$ cat config.mk
export PLATFORM = asap7
export DESIGN_NAME = prefetch_unit_flat
export DESIGN_NICKNAME = d
export VERILOG_FILES = /design/src/rtl/prefetch_if.sv /design/src/rtl/prefetch_unit.sv /design/src/flat_wrapper.sv
export SDC_FILE = /design/constraint.sdc
export NUM_CORES = 1
export LEC_CHECK = 0
export BUFFER_PORTS_ARGS = -buffer_cell BUFx2_ASAP7_75t_R
export CORE_MARGIN = 1
export CORE_UTILIZATION = 60
export CORNER = TC
export DETAILED_ROUTE_END_ITERATION = 8
export PLACE_DENSITY_LB_ADDON = 0.25
export SYNTH_ARGS = -nofsm -noshare
export SYNTH_HDL_FRONTEND = slang
export SYNTH_SLANG_ARGS = --single-unit
export TNS_END_PERCENT = 50
$ cat constraint.sdc
# times in ps, capacitances in fF
create_clock -name clk -period 485 [get_ports clk]
set_input_delay 24.25 -clock clk [delete_from_list [all_inputs] [get_ports clk]]
set_output_delay 24.25 -clock clk [all_outputs]
set_load 1 [all_outputs]
$ cat src/rtl/prefetch_if.sv
// Bundles the prefetch unit's redirect, instruction-memory and consumer signals.
// The master modport is the prefetch unit; the slave modport is its environment
// (core front end plus instruction memory).
interface prefetch_if;
    logic        redirect_valid;
    logic [31:0] redirect_pc;
    logic        imem_req;
    logic [31:0] imem_addr;
    logic        imem_gnt;
    logic        imem_rvalid;
    logic [31:0] imem_rdata;
    logic        instr_valid;
    logic        instr_ready;
    logic [31:0] instruction;
    logic [31:0] instr_pc;

    modport master (
        input  redirect_valid, redirect_pc,
        input  imem_gnt, imem_rvalid, imem_rdata,
        input  instr_ready,
        output imem_req, imem_addr,
        output instr_valid, instruction, instr_pc
    );

    modport slave (
        output redirect_valid, redirect_pc,
        output imem_gnt, imem_rvalid, imem_rdata,
        output instr_ready,
        input  imem_req, imem_addr,
        input  instr_valid, instruction, instr_pc
    );
endinterface

$ cat src/rtl/prefetch_unit.sv
// Instruction prefetch unit: issues word-aligned fetches against a credit limit
// of DEPTH (buffered + outstanding), buffers in-order responses in a small FIFO
// and drops responses belonging to a stream that was abandoned by a redirect.
module prefetch_unit #(
    parameter logic [31:0] RESET_PC = 32'h0000_0000,
    parameter int          DEPTH    = 4
) (
    input logic        clk,
    input logic        reset,
    prefetch_if.master bus
);
    localparam int PW = $clog2(DEPTH);
    localparam int CW = PW + 1;

    logic [31:0]   fetch_pc_q, fetch_pc_d;
    logic [31:0]   rsp_pc_q, rsp_pc_d;
    logic [CW-1:0] count_q, count_d;
    logic [CW-1:0] outst_q, outst_d;
    logic [CW-1:0] discard_q, discard_d;
    logic [PW-1:0] rd_ptr_q, rd_ptr_d;
    logic [PW-1:0] wr_ptr_q, wr_ptr_d;
    logic [31:0]   word_q [DEPTH];
    logic [31:0]   word_d [DEPTH];
    logic [31:0]   pc_q [DEPTH];
    logic [31:0]   pc_d [DEPTH];

    logic [CW:0]   used;
    logic [31:0]   redirect_aligned;
    logic          req;
    logic          grant;
    logic          rsp_ok;
    logic          push;
    logic          valid;
    logic          pop;

    // Handshake decode and next-state computation for every register.
    always_comb begin
        used             = {1'b0, count_q} + {1'b0, outst_q};
        redirect_aligned = {bus.redirect_pc[31:2], 2'b00};
        req    = !reset && !bus.redirect_valid && (used < (CW+1)'(DEPTH));
        grant  = req && bus.imem_gnt;
        rsp_ok = bus.imem_rvalid && (outst_q != '0);
        push   = rsp_ok && !bus.redirect_valid && (discard_q == '0);
        valid  = !reset && !bus.redirect_valid && (count_q != '0);
        pop    = valid && bus.instr_ready;

        fetch_pc_d = fetch_pc_q;
        rsp_pc_d   = rsp_pc_q;
        count_d    = count_q;
        outst_d    = outst_q;
        discard_d  = discard_q;
        rd_ptr_d   = rd_ptr_q;
        wr_ptr_d   = wr_ptr_q;
        word_d     = word_q;
        pc_d       = pc_q;

        if (grant && !rsp_ok) begin
            outst_d = outst_q + CW'(1);
        end else if (!grant && rsp_ok) begin
            outst_d = outst_q - CW'(1);
        end

        if (bus.redirect_valid) begin
            fetch_pc_d = redirect_aligned;
            rsp_pc_d   = redirect_aligned;
            count_d    = '0;
            rd_ptr_d   = '0;
            wr_ptr_d   = '0;
            discard_d  = outst_q - CW'(rsp_ok);
        end else begin
            if (grant) begin
                fetch_pc_d = fetch_pc_q + 32'd4;
            end
            if (rsp_ok && (discard_q != '0)) begin
                discard_d = discard_q - CW'(1);
            end
            if (push) begin
                word_d[wr_ptr_q] = bus.imem_rdata;
                pc_d[wr_ptr_q]   = rsp_pc_q;
                wr_ptr_d         = wr_ptr_q + PW'(1);
                rsp_pc_d         = rsp_pc_q + 32'd4;
            end
            if (pop) begin
                rd_ptr_d = rd_ptr_q + PW'(1);
            end
            if (push && !pop) begin
                count_d = count_q + CW'(1);
            end else if (!push && pop) begin
                count_d = count_q - CW'(1);
            end
        end
    end

    // State registers; reset clears control state, buffer storage just holds.
    always_ff @(posedge clk) begin
        if (reset) begin
            fetch_pc_q <= RESET_PC;
            rsp_pc_q   <= RESET_PC;
            count_q    <= '0;
            outst_q    <= '0;
            discard_q  <= '0;
            rd_ptr_q   <= '0;
            wr_ptr_q   <= '0;
        end else begin
            fetch_pc_q <= fetch_pc_d;
            rsp_pc_q   <= rsp_pc_d;
            count_q    <= count_d;
            outst_q    <= outst_d;
            discard_q  <= discard_d;
            rd_ptr_q   <= rd_ptr_d;
            wr_ptr_q   <= wr_ptr_d;
            word_q     <= word_d;
            pc_q       <= pc_d;
        end
    end

    assign bus.imem_req    = req;
    assign bus.imem_addr   = fetch_pc_q;
    assign bus.instr_valid = valid;
    assign bus.instruction = valid ? word_q[rd_ptr_q] : 32'h0;
    assign bus.instr_pc    = valid ? pc_q[rd_ptr_q] : 32'h0;
endmodule
$ cat src/flat_wrapper.sv
// flat-port wrapper written by rule: the top's interface ports become plain ports
module prefetch_unit_flat 
#(
    parameter logic [31:0] RESET_PC = 32'h0000_0000,
    parameter int          DEPTH    = 4
)
  (clk, reset, bus_redirect_valid, bus_redirect_pc, bus_imem_gnt, bus_imem_rvalid, bus_imem_rdata, bus_instr_ready, bus_imem_req, bus_imem_addr, bus_instr_valid, bus_instruction, bus_instr_pc);
  prefetch_if bus_i ();
  input logic clk;
  input logic reset;
  input wire logic [$bits(bus_i.redirect_valid)-1:0] bus_redirect_valid;
  input wire logic [$bits(bus_i.redirect_pc)-1:0] bus_redirect_pc;
  input wire logic [$bits(bus_i.imem_gnt)-1:0] bus_imem_gnt;
  input wire logic [$bits(bus_i.imem_rvalid)-1:0] bus_imem_rvalid;
  input wire logic [$bits(bus_i.imem_rdata)-1:0] bus_imem_rdata;
  input wire logic [$bits(bus_i.instr_ready)-1:0] bus_instr_ready;
  output wire logic [$bits(bus_i.imem_req)-1:0] bus_imem_req;
  output wire logic [$bits(bus_i.imem_addr)-1:0] bus_imem_addr;
  output wire logic [$bits(bus_i.instr_valid)-1:0] bus_instr_valid;
  output wire logic [$bits(bus_i.instruction)-1:0] bus_instruction;
  output wire logic [$bits(bus_i.instr_pc)-1:0] bus_instr_pc;
  assign bus_i.redirect_valid = bus_redirect_valid;
  assign bus_i.redirect_pc = bus_redirect_pc;
  assign bus_i.imem_gnt = bus_imem_gnt;
  assign bus_i.imem_rvalid = bus_imem_rvalid;
  assign bus_i.imem_rdata = bus_imem_rdata;
  assign bus_i.instr_ready = bus_instr_ready;
  assign bus_imem_req = bus_i.imem_req;
  assign bus_imem_addr = bus_i.imem_addr;
  assign bus_instr_valid = bus_i.instr_valid;
  assign bus_instruction = bus_i.instruction;
  assign bus_instr_pc = bus_i.instr_pc;
  prefetch_unit #(.RESET_PC(RESET_PC), .DEPTH(DEPTH)) u_core (.clk(clk), .reset(reset), .bus(bus_i));
endmodule
[Word level (Yosys, flattened, before mapping)]
Cells that the tools add are included.
Cells by class
  add/sub/neg operators: 11
  multiply operators: 0
  div/mod/pow operators: 0
  $lt $le $gt $ge: 4
  eq/ne operators: 0
  shift-type cells: 0
  mux-type cells: 22
  bitwise gates (word level): 4
  reductions and logical operators: 31
Operators with widths (number)
  32-bit two-way mux: 11
  128-bit bitwise mux: 2
  32-bit binary-select mux with 2-bit select: 2
  32-bit by 3-bit adder with 32-bit output, second input constant: 2
  32-bit demux with 2-bit select: 1
  3-bit two-way mux: 6
  1-bit logical AND: 14
  2-bit nonzero test: 5
  3-bit nonzero test: 3
  3-bit by 1-bit subtractor with 3-bit output, second input constant: 3
  3-bit by 1-bit adder with 3-bit output, second input constant: 2
  3-bit greater-or-equal comparator, second input constant: 2
  1-bit zero test: 6
  2-bit NOT with 3-bit output: 2
  2-bit by 1-bit adder with 2-bit output, second input constant: 2
  3-bit by 3-bit adder with 4-bit output: 1
  4-bit by 3-bit < comparator with 1-bit output, second input constant: 1
  3-bit zero test: 1
  3-bit by 1-bit < comparator with 1-bit output, second input constant: 1
  3-bit AND reduction: 1
  3-bit by 1-bit subtractor with 3-bit output: 1
  1-bit NOT: 2
  2-bit OR reduction: 1
Word-level totals
  register bits after elaboration: 333
  bits in latches: 0
  memory bits (writable): 0
  memory bits (read-only): 0
  output and inout port bits: 98
  word-level logic and storage cells: 89
  memories: 0

[Longest topological paths before layout]
Gate-level depths: netlist (run 1).
  depth in word-level cells: 8
  mapped depth: 11
  depth with buffers taken out: 9

[Worst setup path after synthesis (run 1)]
No wires, ideal clock.
  kind: flip-flop to flip-flop
  from: reg u_core.outst_q[0]
  to: reg u_core.count_q[2]
  arrival time: 333.8 ps
  slack: 134.1 ps
  stages on the path, launching flop included: 12
  path through: DFFHQNx1 -> BUFx2 -> NAND3x1 -> AND3x1 -> BUFx2 -> AND3x1 -> FAx1 -> INVx1 -> AND4x1 -> AO22x1 -> XNOR2x2 -> AND2x2
On the way
  word-level cells in the longest chain between the ends: 7
  elaborated cells on any way between the ends: 9
Ends and longest elaborated chain
  start: declaration: line prefetch_unit.sv:18  | logic [CW-1:0] outst_q, outst_d;
  start signal: assignment: line prefetch_unit.sv:108  | outst_q <= outst_d;
  3-bit nonzero test *: line prefetch_unit.sv:42  | rsp_ok = bus.imem_rvalid && (outst_q != '0);
  1-bit logical AND *: line prefetch_unit.sv:42
  1-bit logical AND * (2 in series): line prefetch_unit.sv:43  | push = rsp_ok && !bus.redirect_valid && (discard_q == '0);
  1-bit zero test: line prefetch_unit.sv:88  | end else if (!push && pop) begin
  1-bit logical AND: line prefetch_unit.sv:88
  2-bit nonzero test (no line)
  end signal: assignment: line prefetch_unit.sv:107  | count_q <= count_d;
  end: declaration: line prefetch_unit.sv:17  | logic [CW-1:0] count_q, count_d;
Mark *: on every way between the ends. The rest lies on a longest branch, timed or not.
A chain may end at the register's enable or synchronous reset.

[Worst setup path after layout (run 1)]
  from: reg u_core.rd_ptr_q[0]
  to: out bus_instruction[13]
On the way
  word-level cells in the longest chain between the ends: 5
Ends and longest elaborated chain
  start: declaration: line prefetch_unit.sv:20  | logic [PW-1:0] rd_ptr_q, rd_ptr_d;
  start signal: assignment: line prefetch_unit.sv:110  | rd_ptr_q <= rd_ptr_d;
  2-bit NOT with 3-bit output (implied by the code): line prefetch_unit.sv:120  | assign bus.instruction = valid ? word_q[rd_ptr_q] : 32'h0;
  32-bit binary-select mux with 2-bit select: line prefetch_unit.sv:120
  32-bit two-way mux (implied by the code) (2 in series): line prefetch_unit.sv:120
  32-bit two-way mux: line prefetch_unit.sv:120
  end: declaration: line flat_wrapper.sv:20  | output wire logic [$bits(bus_i.instruction)-1:0] bus_instruction;
No other way between the ends. The select of a mux whose other input is x is not followed.

==> impl_metrics.toml, run 1 <==
[sta]
fmax_mhz = 2290
rsz0062_at_grt = "false"
finalSetupViolations = 0
tightest_slew_ps = 245
tns_ps = 0
drv_slew = 0
skew_ps = 8.56
period_share_pct = 90.0
fin_crit_ps = 437
hold_violations = 0
relSlewSlack_pct = 23.3

[clock_tree]
clk_path_buf_depth = 3
cts_sinks = 321
postCtsSetupRepairBufs = 0
cts_tree = "done"
cts_buffers = 40
cts.htree.levels = 2
cts.clk_slew.worst_paths_ps = 14
post_cts_resized = 0
clk_latency_ps = 100
cts_root_buf = "BUFx4"
holdBufCountCts = 271

[yosys]
synth-simple-area-share_pct = 23.3
synth.distinct_cells = 37
synth_comb_area_leader = "compound AO/OA/AOI/OAI gates"
async_reset_ff_share_pct = 0
synth_warnings = 1
synth_fa_ha_area_share_pct = 0.0874
ys_seq_area_share_pct = 40.1
ys.flop_type = "DFFHQNx1"
avgSynthCellArea_sq_um = 0.125
synth-xor-area-share_pct = 1.51
synthCells = 1862
ys_ff_latch = 321
synth_area_sq_um = 234
synth_compound_area_share_pct = 26.6

[die]
coreArea_sq_um = 382
start_util_pct = 61.1
chipHeight_um = 21.7
die-area_sq_um = 472
num_io_pins = 168
dieWidth_um = 21.7
num_rows = 72

[global_routing]
grt_remaining_overflow = 0
grt_usage_pct = 12.7
grt_pass1_vias = 16500
grt_pass1_wl_mm = 8.10
grt_max_degree = 105

[drt]
wl_per_cell_um = 2.12
drc = 0
num_vias = 18000
drtAntennaViolNets = 0
dr.pass1.iters = 4
drt_iter0_drc = 377
drt_wl_total_mm = 5.09
viasPerCell = 7.53

[worst_setup_path]
worstSetupEndpointType = "output port"
crit_fanout = 104
critPathLaunch = "u_core.rd_ptr_q[0]"
crit_arrival_ps = 412
worstSetupStartpointType = "flop"
timing_worst_setup_path_type = "reg -> out"
rrSetupSlack_ps = 49
reg2reg_from = "u_core.outst_q[1]"
ff2ff_path_depth = 7
r2r-end = "u_core.word_q[122]"
crit_required_ps = 461

[power_and_ir_drop]
power_frac_comb_pct = 19.7
swShare_pct = 25.0
sequentialPowerShare_pct = 49.1
p_int_w = 0.00161
peakVddDrop_uv = 2800
switchingPower_w = 0.000534
clkPwrFrac_pct = 31.3
leakage_nw = 268
cellPowerDensity_nw_per_um2 = 7870

[placement]
placedCellCount = 2040
dp_hpwl_mm = 3.07
portBuffers = 161
gp_congestion = 0.564

[hold_path]
min_from = "bus_redirect_pc[14]"
holdPathStages = 5
hold_path_class = "in -> reg"
hold_end = "u_core.rsp_pc_q[14]"

[finish]
final_nets = 2292
n_fill_cell = 1844
syn_to_final_growth_pct = 16.4
drive_gt1_share_pct = 45.5
diodes = 0
layoutNonFillerInstCount = 2396

[flow_run]
maxCapViolCount = 0

[status]
status = "complete, no violations"
## critical path, stage by stage, from the launching register on
cell and delay, ps:
DFFHQNx3 76, BUFx6f 42, NAND2x1 49, OA211x2 36, OA21x2 24, BUFx2 19
## through the flow
step,hold slack (ps),util [%],power (W),area [sq um],setup slack (ps)
floorplan,31.2,-,0.00139,234,134
global placement,51.6,63.1,0.00143,241,96.7
detailed placement,50.9,63.1,0.00143,241,89.3
CTS,0.0170,70.9,0.00214,271,73.5
global route,0.569,71.2,0.00220,272,52.3
finish,5.86,71.2,0.00214,272,48.3
## worst max path at each step
stage	endpoint	slack, ps	cells after the start
global placement	u_core.word_q[21]	97	7
finish	bus_instruction[13]	48	5
global route	u_core.word_q[126]	52	7
detailed placement	u_core.word_q[24]	89	7
CTS	u_core.word_q[113]	73	7
floorplan	u_core.count_q[2]	134	11
## final cells by class
class / instances / area (sq um) / area share [%]
multi-input cells: 1202 / 120 / 44.3
flip-flops and latches: 321 / 93.6 / 34.4
repair buffers: 471 / 35.3 / 13.0
clock buffers: 70 / 10.1 / 3.72
inverters: 181 / 7.93 / 2.92
well taps: 144 / 4.20 / 1.54
clock inverters: 3 / 0.219 / 0.0804
tie cells: 4 / 0.175 / 0.0643
## layout by cell type (no fill, tap or decap), drive strengths merged
cell | netlist | routed
AOI21 | 49 | 49
AO222 | 1 | 1
AND5 | 7 | 7
AO211 | 1 | 1
AO32 | 23 | 23
NAND3 | 4 | 4
AO21 | 113 | 113
OA31 | 3 | 3
AND3 | 26 | 26
AOI221 | 1 | 1
FA | 1 | 1
OR3 | 49 | 49
NOR2 | 89 | 89
DFFHQN | 321 | 321
AND2 | 90 | 90
OAI22 | 2 | 2
NOR3 | 4 | 4
OAI21 | 20 | 20
AO31 | 2 | 2
AO22 | 9 | 9
OA21 | 214 | 214
INV | 181 | 184
BUF | 157 | 541
AO221 | 3 | 3
XNOR2 | 13 | 13
TIELO | 1 | 4
NAND2 | 265 | 265
OR4 | 28 | 28
XOR2 | 9 | 9
AOI211 | 3 | 3
AND4 | 11 | 11
OR2 | 12 | 12
OR5 | 17 | 17
OA211 | 133 | 133
## cell families after synthesis
kind of cell,count (synthesis)
flip-flops,321
AO/OA/AOI/OAI,577
AND/OR/NAND/NOR,602
buffers and inverters,338
other,1
adder cells (fa/ha/maj),1
XOR/XNOR,22
## routing by layer
| layer | wire length [um] | part of all wire, % | global-route usage, % |
|---|---|---|---|
| M6 | 0 | 0 | 0 |
| M5 | 130 | 2.6 | 2.43 |
| M2 | 1860 | 36 | 29.1 |
| M4 | 562 | 11 | 3.33 |
| M3 | 2540 | 50 | 26.8 |
| M7 | 0 | 0 | 0 |
## registers in the layout (all words and copies together), names as in the netlist
register              cells
u_core.count_q            3
u_core.outst_q            3
u_core.bus.imem_addr     30
u_core.wr_ptr_q           2
u_core.rsp_pc_q          30
u_core.rd_ptr_q           2
u_core.discard_q          3
u_core.word_q           128
u_core.pc_q             120
## Yosys cell counts (all sizes together) (3+ instances only)
| library cell | number | area share (%) |
|---|---|---|
| AND2 | 90 | 3.4 |
| AND3 | 26 | 0.97 |
| AND4 | 11 | 0.48 |
| AND5 | 7 | 0.35 |
| AO21 | 113 | 4.2 |
| AO22 | 9 | 0.51 |
| AO221 | 3 | 0.19 |
| AO32 | 23 | 1.1 |
| AOI21 | 49 | 2.4 |
| AOI211 | 3 | 0.22 |
| BUF | 157 | 5.0 |
| DFFHQN | 321 | 40 |
| INV | 181 | 3.4 |
| NAND2 | 265 | 9.9 |
| NAND3 | 4 | 0.27 |
| NOR2 | 89 | 3.3 |
| NOR3 | 4 | 0.27 |
| OA21 | 214 | 9.3 |
| OA211 | 133 | 6.6 |
| OA31 | 3 | 0.28 |
| OAI21 | 20 | 1.0 |
| OR2 | 12 | 0.45 |
| OR3 | 49 | 1.8 |
| OR4 | 28 | 1.2 |
| OR5 | 17 | 0.85 |
| XNOR2 | 13 | 0.89 |
| XOR2 | 9 | 0.62 |
## power groups by stage
stage          sequential [W]  combinational (W)  clock, W
6_report              0.00105           0.000421  0.000669
5_1_grt               0.00106           0.000442  0.000701
4_1_cts               0.00105           0.000414  0.000672
3_5_place_dp          0.00107           0.000359         0
3_3_place_gp          0.00107           0.000353         0
2_1_floorplan         0.00106           0.000329         0
(Power assumes the default switching activity.)
==> run 2, diff against run 1 <==
--- a/config.mk
+++ b/config.mk
@@ -10,7 +10,7 @@
 export CORE_UTILIZATION = 60
 export CORNER = TC
 export DETAILED_ROUTE_END_ITERATION = 8
-export PLACE_DENSITY_LB_ADDON = 0.25
+export PLACE_DENSITY = 0.9
 export SYNTH_ARGS = -nofsm -noshare
 export SYNTH_HDL_FRONTEND = slang
 export SYNTH_SLANG_ARGS = --single-unit
==> run 2 against run 1 <==
Against the previous run:
- final area decreased by 0.14%
- global-route usage increased by 0.57 points
- critical path type unchanged
- first-iteration DRC count increased by 8.8%
- wire length increased by 4.7%
- flip-flop and latch count unchanged
- combinational power increased by 1%
- clock skew decreased by 1.0 ps
- critical path depth unchanged
- clock-buffer cell count decreased by 5
- sequential power about the same
- sequential share of layout area about the same
- critical endpoint is now bus_instruction[4]
==> impl_metrics.toml, run 2 (synthesized netlist as in run 1, its figures left out) <==
[status]
status = "complete, no violations"

[drt]
wl_m3_mm = 2.74
m2_length_mm = 1.74
wl_per_cell_um = 2.23
drt_wl_total_mm = 5.32
drtAntennaViolNets = 0
viasPerCell = 7.67
drt_iter0_drc = 410
drc = 0
num_vias = 18300
dr.pass1.iters = 6
wl_m4_um = 691

[sta]
finalWorstSetupSlack_ps = 32.8
tns_ps = 0
drv_slew = 0
rsz0062_at_grt = "false"
finalSetupViolations = 0
relSlewSlack_pct = 25.3
tightest_slew_ps = 239
fin_hold_ws_ps = 4.14
skew_ps = 7.52
period_share_pct = 93.2
fmax_mhz = 2210
fin_crit_ps = 452
hold_violations = 0

[power_and_ir_drop]
cellPowerDensity_nw_per_um2 = 7810
swShare_pct = 24.9
clkPwrFrac_pct = 30.4
power_w = 0.00212
power_frac_comb_pct = 20.0
sequentialPowerShare_pct = 49.5
leakage_nw = 269
peakVddDrop_uv = 2800
p_int_w = 0.00159
switchingPower_w = 0.000529

[worst_setup_path]
path_delay_family = "flip-flops"
crit_arrival_ps = 428
timing_worst_setup_path_type = "reg -> out"
cp_cell_sequence = "BUFx24 > NAND2x1 > OA211x2 > OA21x2 > BUFx2"
crit_slowest_cell = "DFFHQNx3"
rrSetupSlack_ps = 35
crit_path_max_incr_delay_ps = 117
crit_required_ps = 461
r2r-end = "u_core.word_q[101]"
ff2ff_path_depth = 7
worstSetupEndpointType = "output port"
worstSetupStartpointType = "flop"
crit_fanout = 86
reg2reg_from = "u_core.outst_q[1]"
worst-path-buf-inv = 2

[clock_tree]
clk_latency_ps = 100
clk_path_buf_depth = 3
cts.htree.levels = 2
cts_sinks = 321
cts_root_buf = "BUFx4"
cts_tree = "done"
postCtsSetupRepairBufs = 0
cts.clk_slew.worst_paths_ps = 15
cts_buffers = 39

[finish]
regMostFlops = "u_core.word_q"
mostFrequentLayoutCell = "BUFx2"
diodes = 0
top_regs = "u_core.word_q (128), u_core.pc_q (120)"
final_nets = 2287
largest_register_ffs = 128
mostFrequentLayoutCells = "455 x BUFx2, 319 x DFFHQNx1, 265 x NAND2x1"
drive_gt1_share_pct = 45.2
layoutNonFillerInstCount = 2385
syn_to_final_growth_pct = 16.3

[placement]
placedCellCount = 2041
gp_congestion = 0.569
dp_hpwl_mm = 3.15
portBuffers = 161
place_ws_ps = 79.7

[die]
dieWidth_um = 21.7
die-area_sq_um = 472
chipHeight_um = 21.7
coreArea_sq_um = 382
num_rows = 72
start_util_pct = 61.1
num_io_pins = 168

[hold_path]
hold_end = "u_core.rd_ptr_q[1]"
hold_path_class = "in -> reg"
holdPathStages = 5
min_from = "bus_instr_ready"

[global_routing]
grt_pass1_vias = 17100
grt_usage_pct = 13.3
grt_pass1_wl_mm = 8.44
grt_remaining_overflow = 0
grt_max_degree = 89

[flow_run]
maxCapViolCount = 0
run 2: changes by cell type in the layout (fill, tap and decap cells not counted), sizes merged:
| cell | previous run | this run |
|---|---|---|
| INV | 184 | 182 |
| BUF | 541 | 532 |
run 2: worst min-delay path, delay by kind of cell:
family                 cells  cell delay, ps
AO/OA/AOI/OAI              1              14
AND/OR/NAND/NOR            2              44
buffers and inverters      2              35
run 2: worst max-delay path by stage:
stage,from,end,slack [ps],cells after the start
4_1_cts,u_core.count_q[1],bus_instr_pc[26],37,5
6_report,u_core.rd_ptr_q[0],bus_instruction[4],33,5
3_3_place_gp,u_core.outst_q[1],u_core.word_q[49],87,5
5_1_grt,u_core.count_q[1],bus_instruction[4],16,5
3_5_place_dp,u_core.outst_q[1],u_core.word_q[49],80,5
2_1_floorplan,u_core.outst_q[0],u_core.count_q[2],134,11
run 2: power by group through the flow:
stage | combinational [W] | sequential [W] | clock (W)
3_5_place_dp | 0.000360 | 0.00107 | 0
3_3_place_gp | 0.000353 | 0.00107 | 0
4_1_cts | 0.000415 | 0.00105 | 0.000645
6_report | 0.000425 | 0.00105 | 0.000646
5_1_grt | 0.000443 | 0.00106 | 0.000669
2_1_floorplan | 0.000329 | 0.00106 | 0
run 2: what timing repair did:
action | in CTS | in global routing
hold buffers | 273 | 5
resized for setup | 0 | 0
endpoints found under the setup margin | 0 | 0
hold endpoints to repair | 195 | 7
run 2: layer usage:
layer  global-route usage, %  share of wire [%]
M7                         0                  0
M6                         0                  0
M3                      28.7                 51
M4                      3.89                 13
M5                      2.86                2.8
M2                      28.7                 33
run 2: final cells by class:
type | instances | area (sq um)
multi-input combinational | 1202 | 120
fill | 1541 | 111
sequential | 321 | 93.6
timing repair buffer | 467 | 35.6
clock buffer | 65 | 9.61
inverter | 181 | 7.93
tap | 144 | 4.20
tie | 4 | 0.175
clock inverter | 1 | 0.0729
run 2: per-stage QoR:
stage                     util [%]  area, sq um
after CTS                     71.0          271
after detailed placement      63.2          242
after global placement        63.2          242
after floorplan                  -          234
final                         71.1          272
after global routing          71.1          272
==> run 3, diff against run 2 <==
--- a/config.mk
+++ b/config.mk
@@ -6,11 +6,15 @@
 export NUM_CORES = 1
 export LEC_CHECK = 0
 export BUFFER_PORTS_ARGS = -buffer_cell BUFx2_ASAP7_75t_R
+export CAP_MARGIN = 20
+export CELL_PAD_IN_SITES_DETAIL_PLACEMENT = 0
+export CELL_PAD_IN_SITES_GLOBAL_PLACEMENT = 1
 export CORE_MARGIN = 1
-export CORE_UTILIZATION = 60
+export CORE_UTILIZATION = 48
 export CORNER = TC
 export DETAILED_ROUTE_END_ITERATION = 8
-export PLACE_DENSITY = 0.9
+export PLACE_DENSITY = 0.91
+export REMOVE_ABC_BUFFERS = 1
 export SYNTH_ARGS = -nofsm -noshare
 export SYNTH_HDL_FRONTEND = slang
 export SYNTH_SLANG_ARGS = --single-unit
==> run 3 against run 2 <==
Against the previous run:
- critical path depth unchanged
- via count decreased by 7.0%
- clock power decreased by 17%
- clock-buffer cell count decreased by 37
- sequential share of layout area increased by 1.1 points
- power decreased by 6.0%
- global-route usage decreased by 3.3 points
- critical endpoint is now bus_instruction[27]
==> impl_metrics.toml, run 3 (synthesized netlist as in run 1, its figures left out) <==
[worst_setup_path]
cp_cell_sequence = "BUFx6f > NAND2x1 > OA211x2 > OA21x2 > BUFx2"
r2r-end = "u_core.word_q[55]"
critPathLaunch = "u_core.rd_ptr_q[0]"
worstSetupStartpointType = "flop"
crit_required_ps = 461
crit_path_max_incr_delay_ps = 101
ff2ff_path_depth = 7
rrSetupSlack_ps = 71
worstSetupEndpointType = "output port"
crit_fanout = 68
critPathCapture = "bus_instruction[27]"
crit_slowest_cell = "DFFHQNx3"
reg2reg_from = "u_core.outst_q[1]"
crit_arrival_ps = 406
timing_worst_setup_path_type = "reg -> out"

[die]
num_rows = 81
num_io_pins = 168
die-area_sq_um = 579
start_util_pct = 48.5
chipHeight_um = 24.1
coreArea_sq_um = 482
dieWidth_um = 24.1

[placement]
portBuffers = 161
gp_congestion = 0.562
dp_hpwl_mm = 3.13

[global_routing]
use_m2_pct = 23.9
grt_max_degree = 89
grt_pass1_vias = 15800
grt.busiest_layer = "M2"
grt_pass1_wl_mm = 7.75
use_m4_pct = 2.07
grt_usage_pct = 9.92
m3_usage_pct = 20.7
grt_remaining_overflow = 0

[finish]
mostFrequentLayoutCells = "375 x BUFx2, 319 x DFFHQNx1, 265 x NAND2x1"
final_nets = 2193
drive_gt1_share_pct = 42.4
mostFrequentLayoutCell = "BUFx2"
final_util_pct = 54.6
diodes = 0
syn_to_final_growth_pct = 12.7
largest_register_ffs = 128
regMostFlops = "u_core.word_q"
top_regs = "u_core.word_q (128), u_core.pc_q (120)"

[clock_tree]
clk_latency_ps = 87
cts.clk_slew.worst_paths_ps = 17
cts_tree = "done"
cts.htree.levels = 1
cts_buffers = 18
clk_path_buf_depth = 3
cts_sinks = 321
postCtsSetupRepairBufs = 0
cts_root_buf = "BUFx8"

[sta]
period_share_pct = 88.8
finalSetupViolations = 0
hold_violations = 0
drv_slew = 0
relSlewSlack_pct = 29.0
tightest_slew_ps = 227
rsz0062_at_grt = "false"
fmax_mhz = 2320
fin_crit_ps = 430
skew_ps = 9.77
fin_hold_ws_ps = 4.21

[drt]
drc = 0
viasPerCell = 7.42
drtAntennaViolNets = 0
drt_iter0_drc = 381
wl_per_cell_um = 2.14
drt_wl_total_mm = 4.90
dr.pass1.iters = 4
num_vias = 17000

[power_and_ir_drop]
cellPowerDensity_nw_per_um2 = 7580
power_frac_comb_pct = 20.5
switchingPower_w = 0.000500
swShare_pct = 25.1
leakage_nw = 258
sequentialPowerShare_pct = 52.5
peakVddDrop_uv = 5650
p_int_w = 0.00149
clkPwrFrac_pct = 26.9

[flow_run]
maxCapViolCount = 0

[hold_path]
hold_path_class = "in -> reg"
min_from = "bus_redirect_valid"

[status]
status = "complete, no violations"
-- run 3: cell types whose count changed in the layout (fill, tap and decap cells not counted), sizes merged --
cell	before	now
BUF	532	422
-- run 3: worst min path at each step --
| stage | endpoint | slack [ps] | cells past startpoint |
|---|---|---|---|
| finish | u_core.rsp_pc_q[26] | 4 | 3 |
| global placement | u_core.bus.imem_addr[21] | 51 | 2 |
| floorplan | u_core.bus.imem_addr[17] | 19 | 1 |
| CTS | u_core.bus.imem_addr[25] | 0.3 | 4 |
| global route | u_core.rsp_pc_q[26] | 2 | 3 |
| detailed placement | u_core.rsp_pc_q[13] | 52 | 2 |
-- run 3: power by group through the flow --
stage | logic [W] | clock network (W) | registers, W
detailed placement | 0.000360 | 0 | 0.00107
floorplan | 0.000315 | 0 | 0.00106
finish | 0.000410 | 0.000537 | 0.00105
global route | 0.000430 | 0.000566 | 0.00105
CTS | 0.000407 | 0.000543 | 0.00105
global placement | 0.000354 | 0 | 0.00107
-- run 3: what timing repair did --
action / in CTS / in global routing
endpoints found under the hold margin: 190 / 1
resized for setup: 0 / 0
hold buffers: 208 / 1
-- run 3: metal layers --
layer	wire (um)	vias up
M5	108	0
M6	0	0
M4	481	85
M7	0	-
M2	1930	9168
M1	-	6788
M3	2390	966
-- run 3: worst max-delay path, delay by kind of cell (launching register included) --
| kind | cells | cell delay (ps) |
|---|---|---|
| compound gates | 2 | 55 |
| buf+inv | 2 | 66 |
| flops | 1 | 101 |
| simple gates | 1 | 41 |
-- run 3: layout make-up --
class / instances / area [sq um]
inverter: 181 / 7.93
tie: 4 / 0.175
tap: 162 / 4.72
fill: 2437 / 219
clock buffer: 28 / 6.58
sequential: 321 / 93.6
multi-input combinational: 1202 / 120
timing repair buffer: 394 / 29.7
clock inverter: 1 / 0.0729
-- run 3: through the flow --
stage / power, W / setup WS, ps / cell area [sq um] / instances / TNS (ps)
after global routing: 0.00205 / 37.5 / 263 / 2293 / 0
after global placement: 0.00142 / 99.5 / 241 / 2055 / 0
after floorplan: 0.00138 / -534 / 222 / 1708 / -46880
after detailed placement: 0.00143 / 95.0 / 241 / 2055 / 0
after CTS: 0.00200 / 56.7 / 263 / 2292 / 0
final: 0.00199 / 54.5 / 263 / 2293 / 0
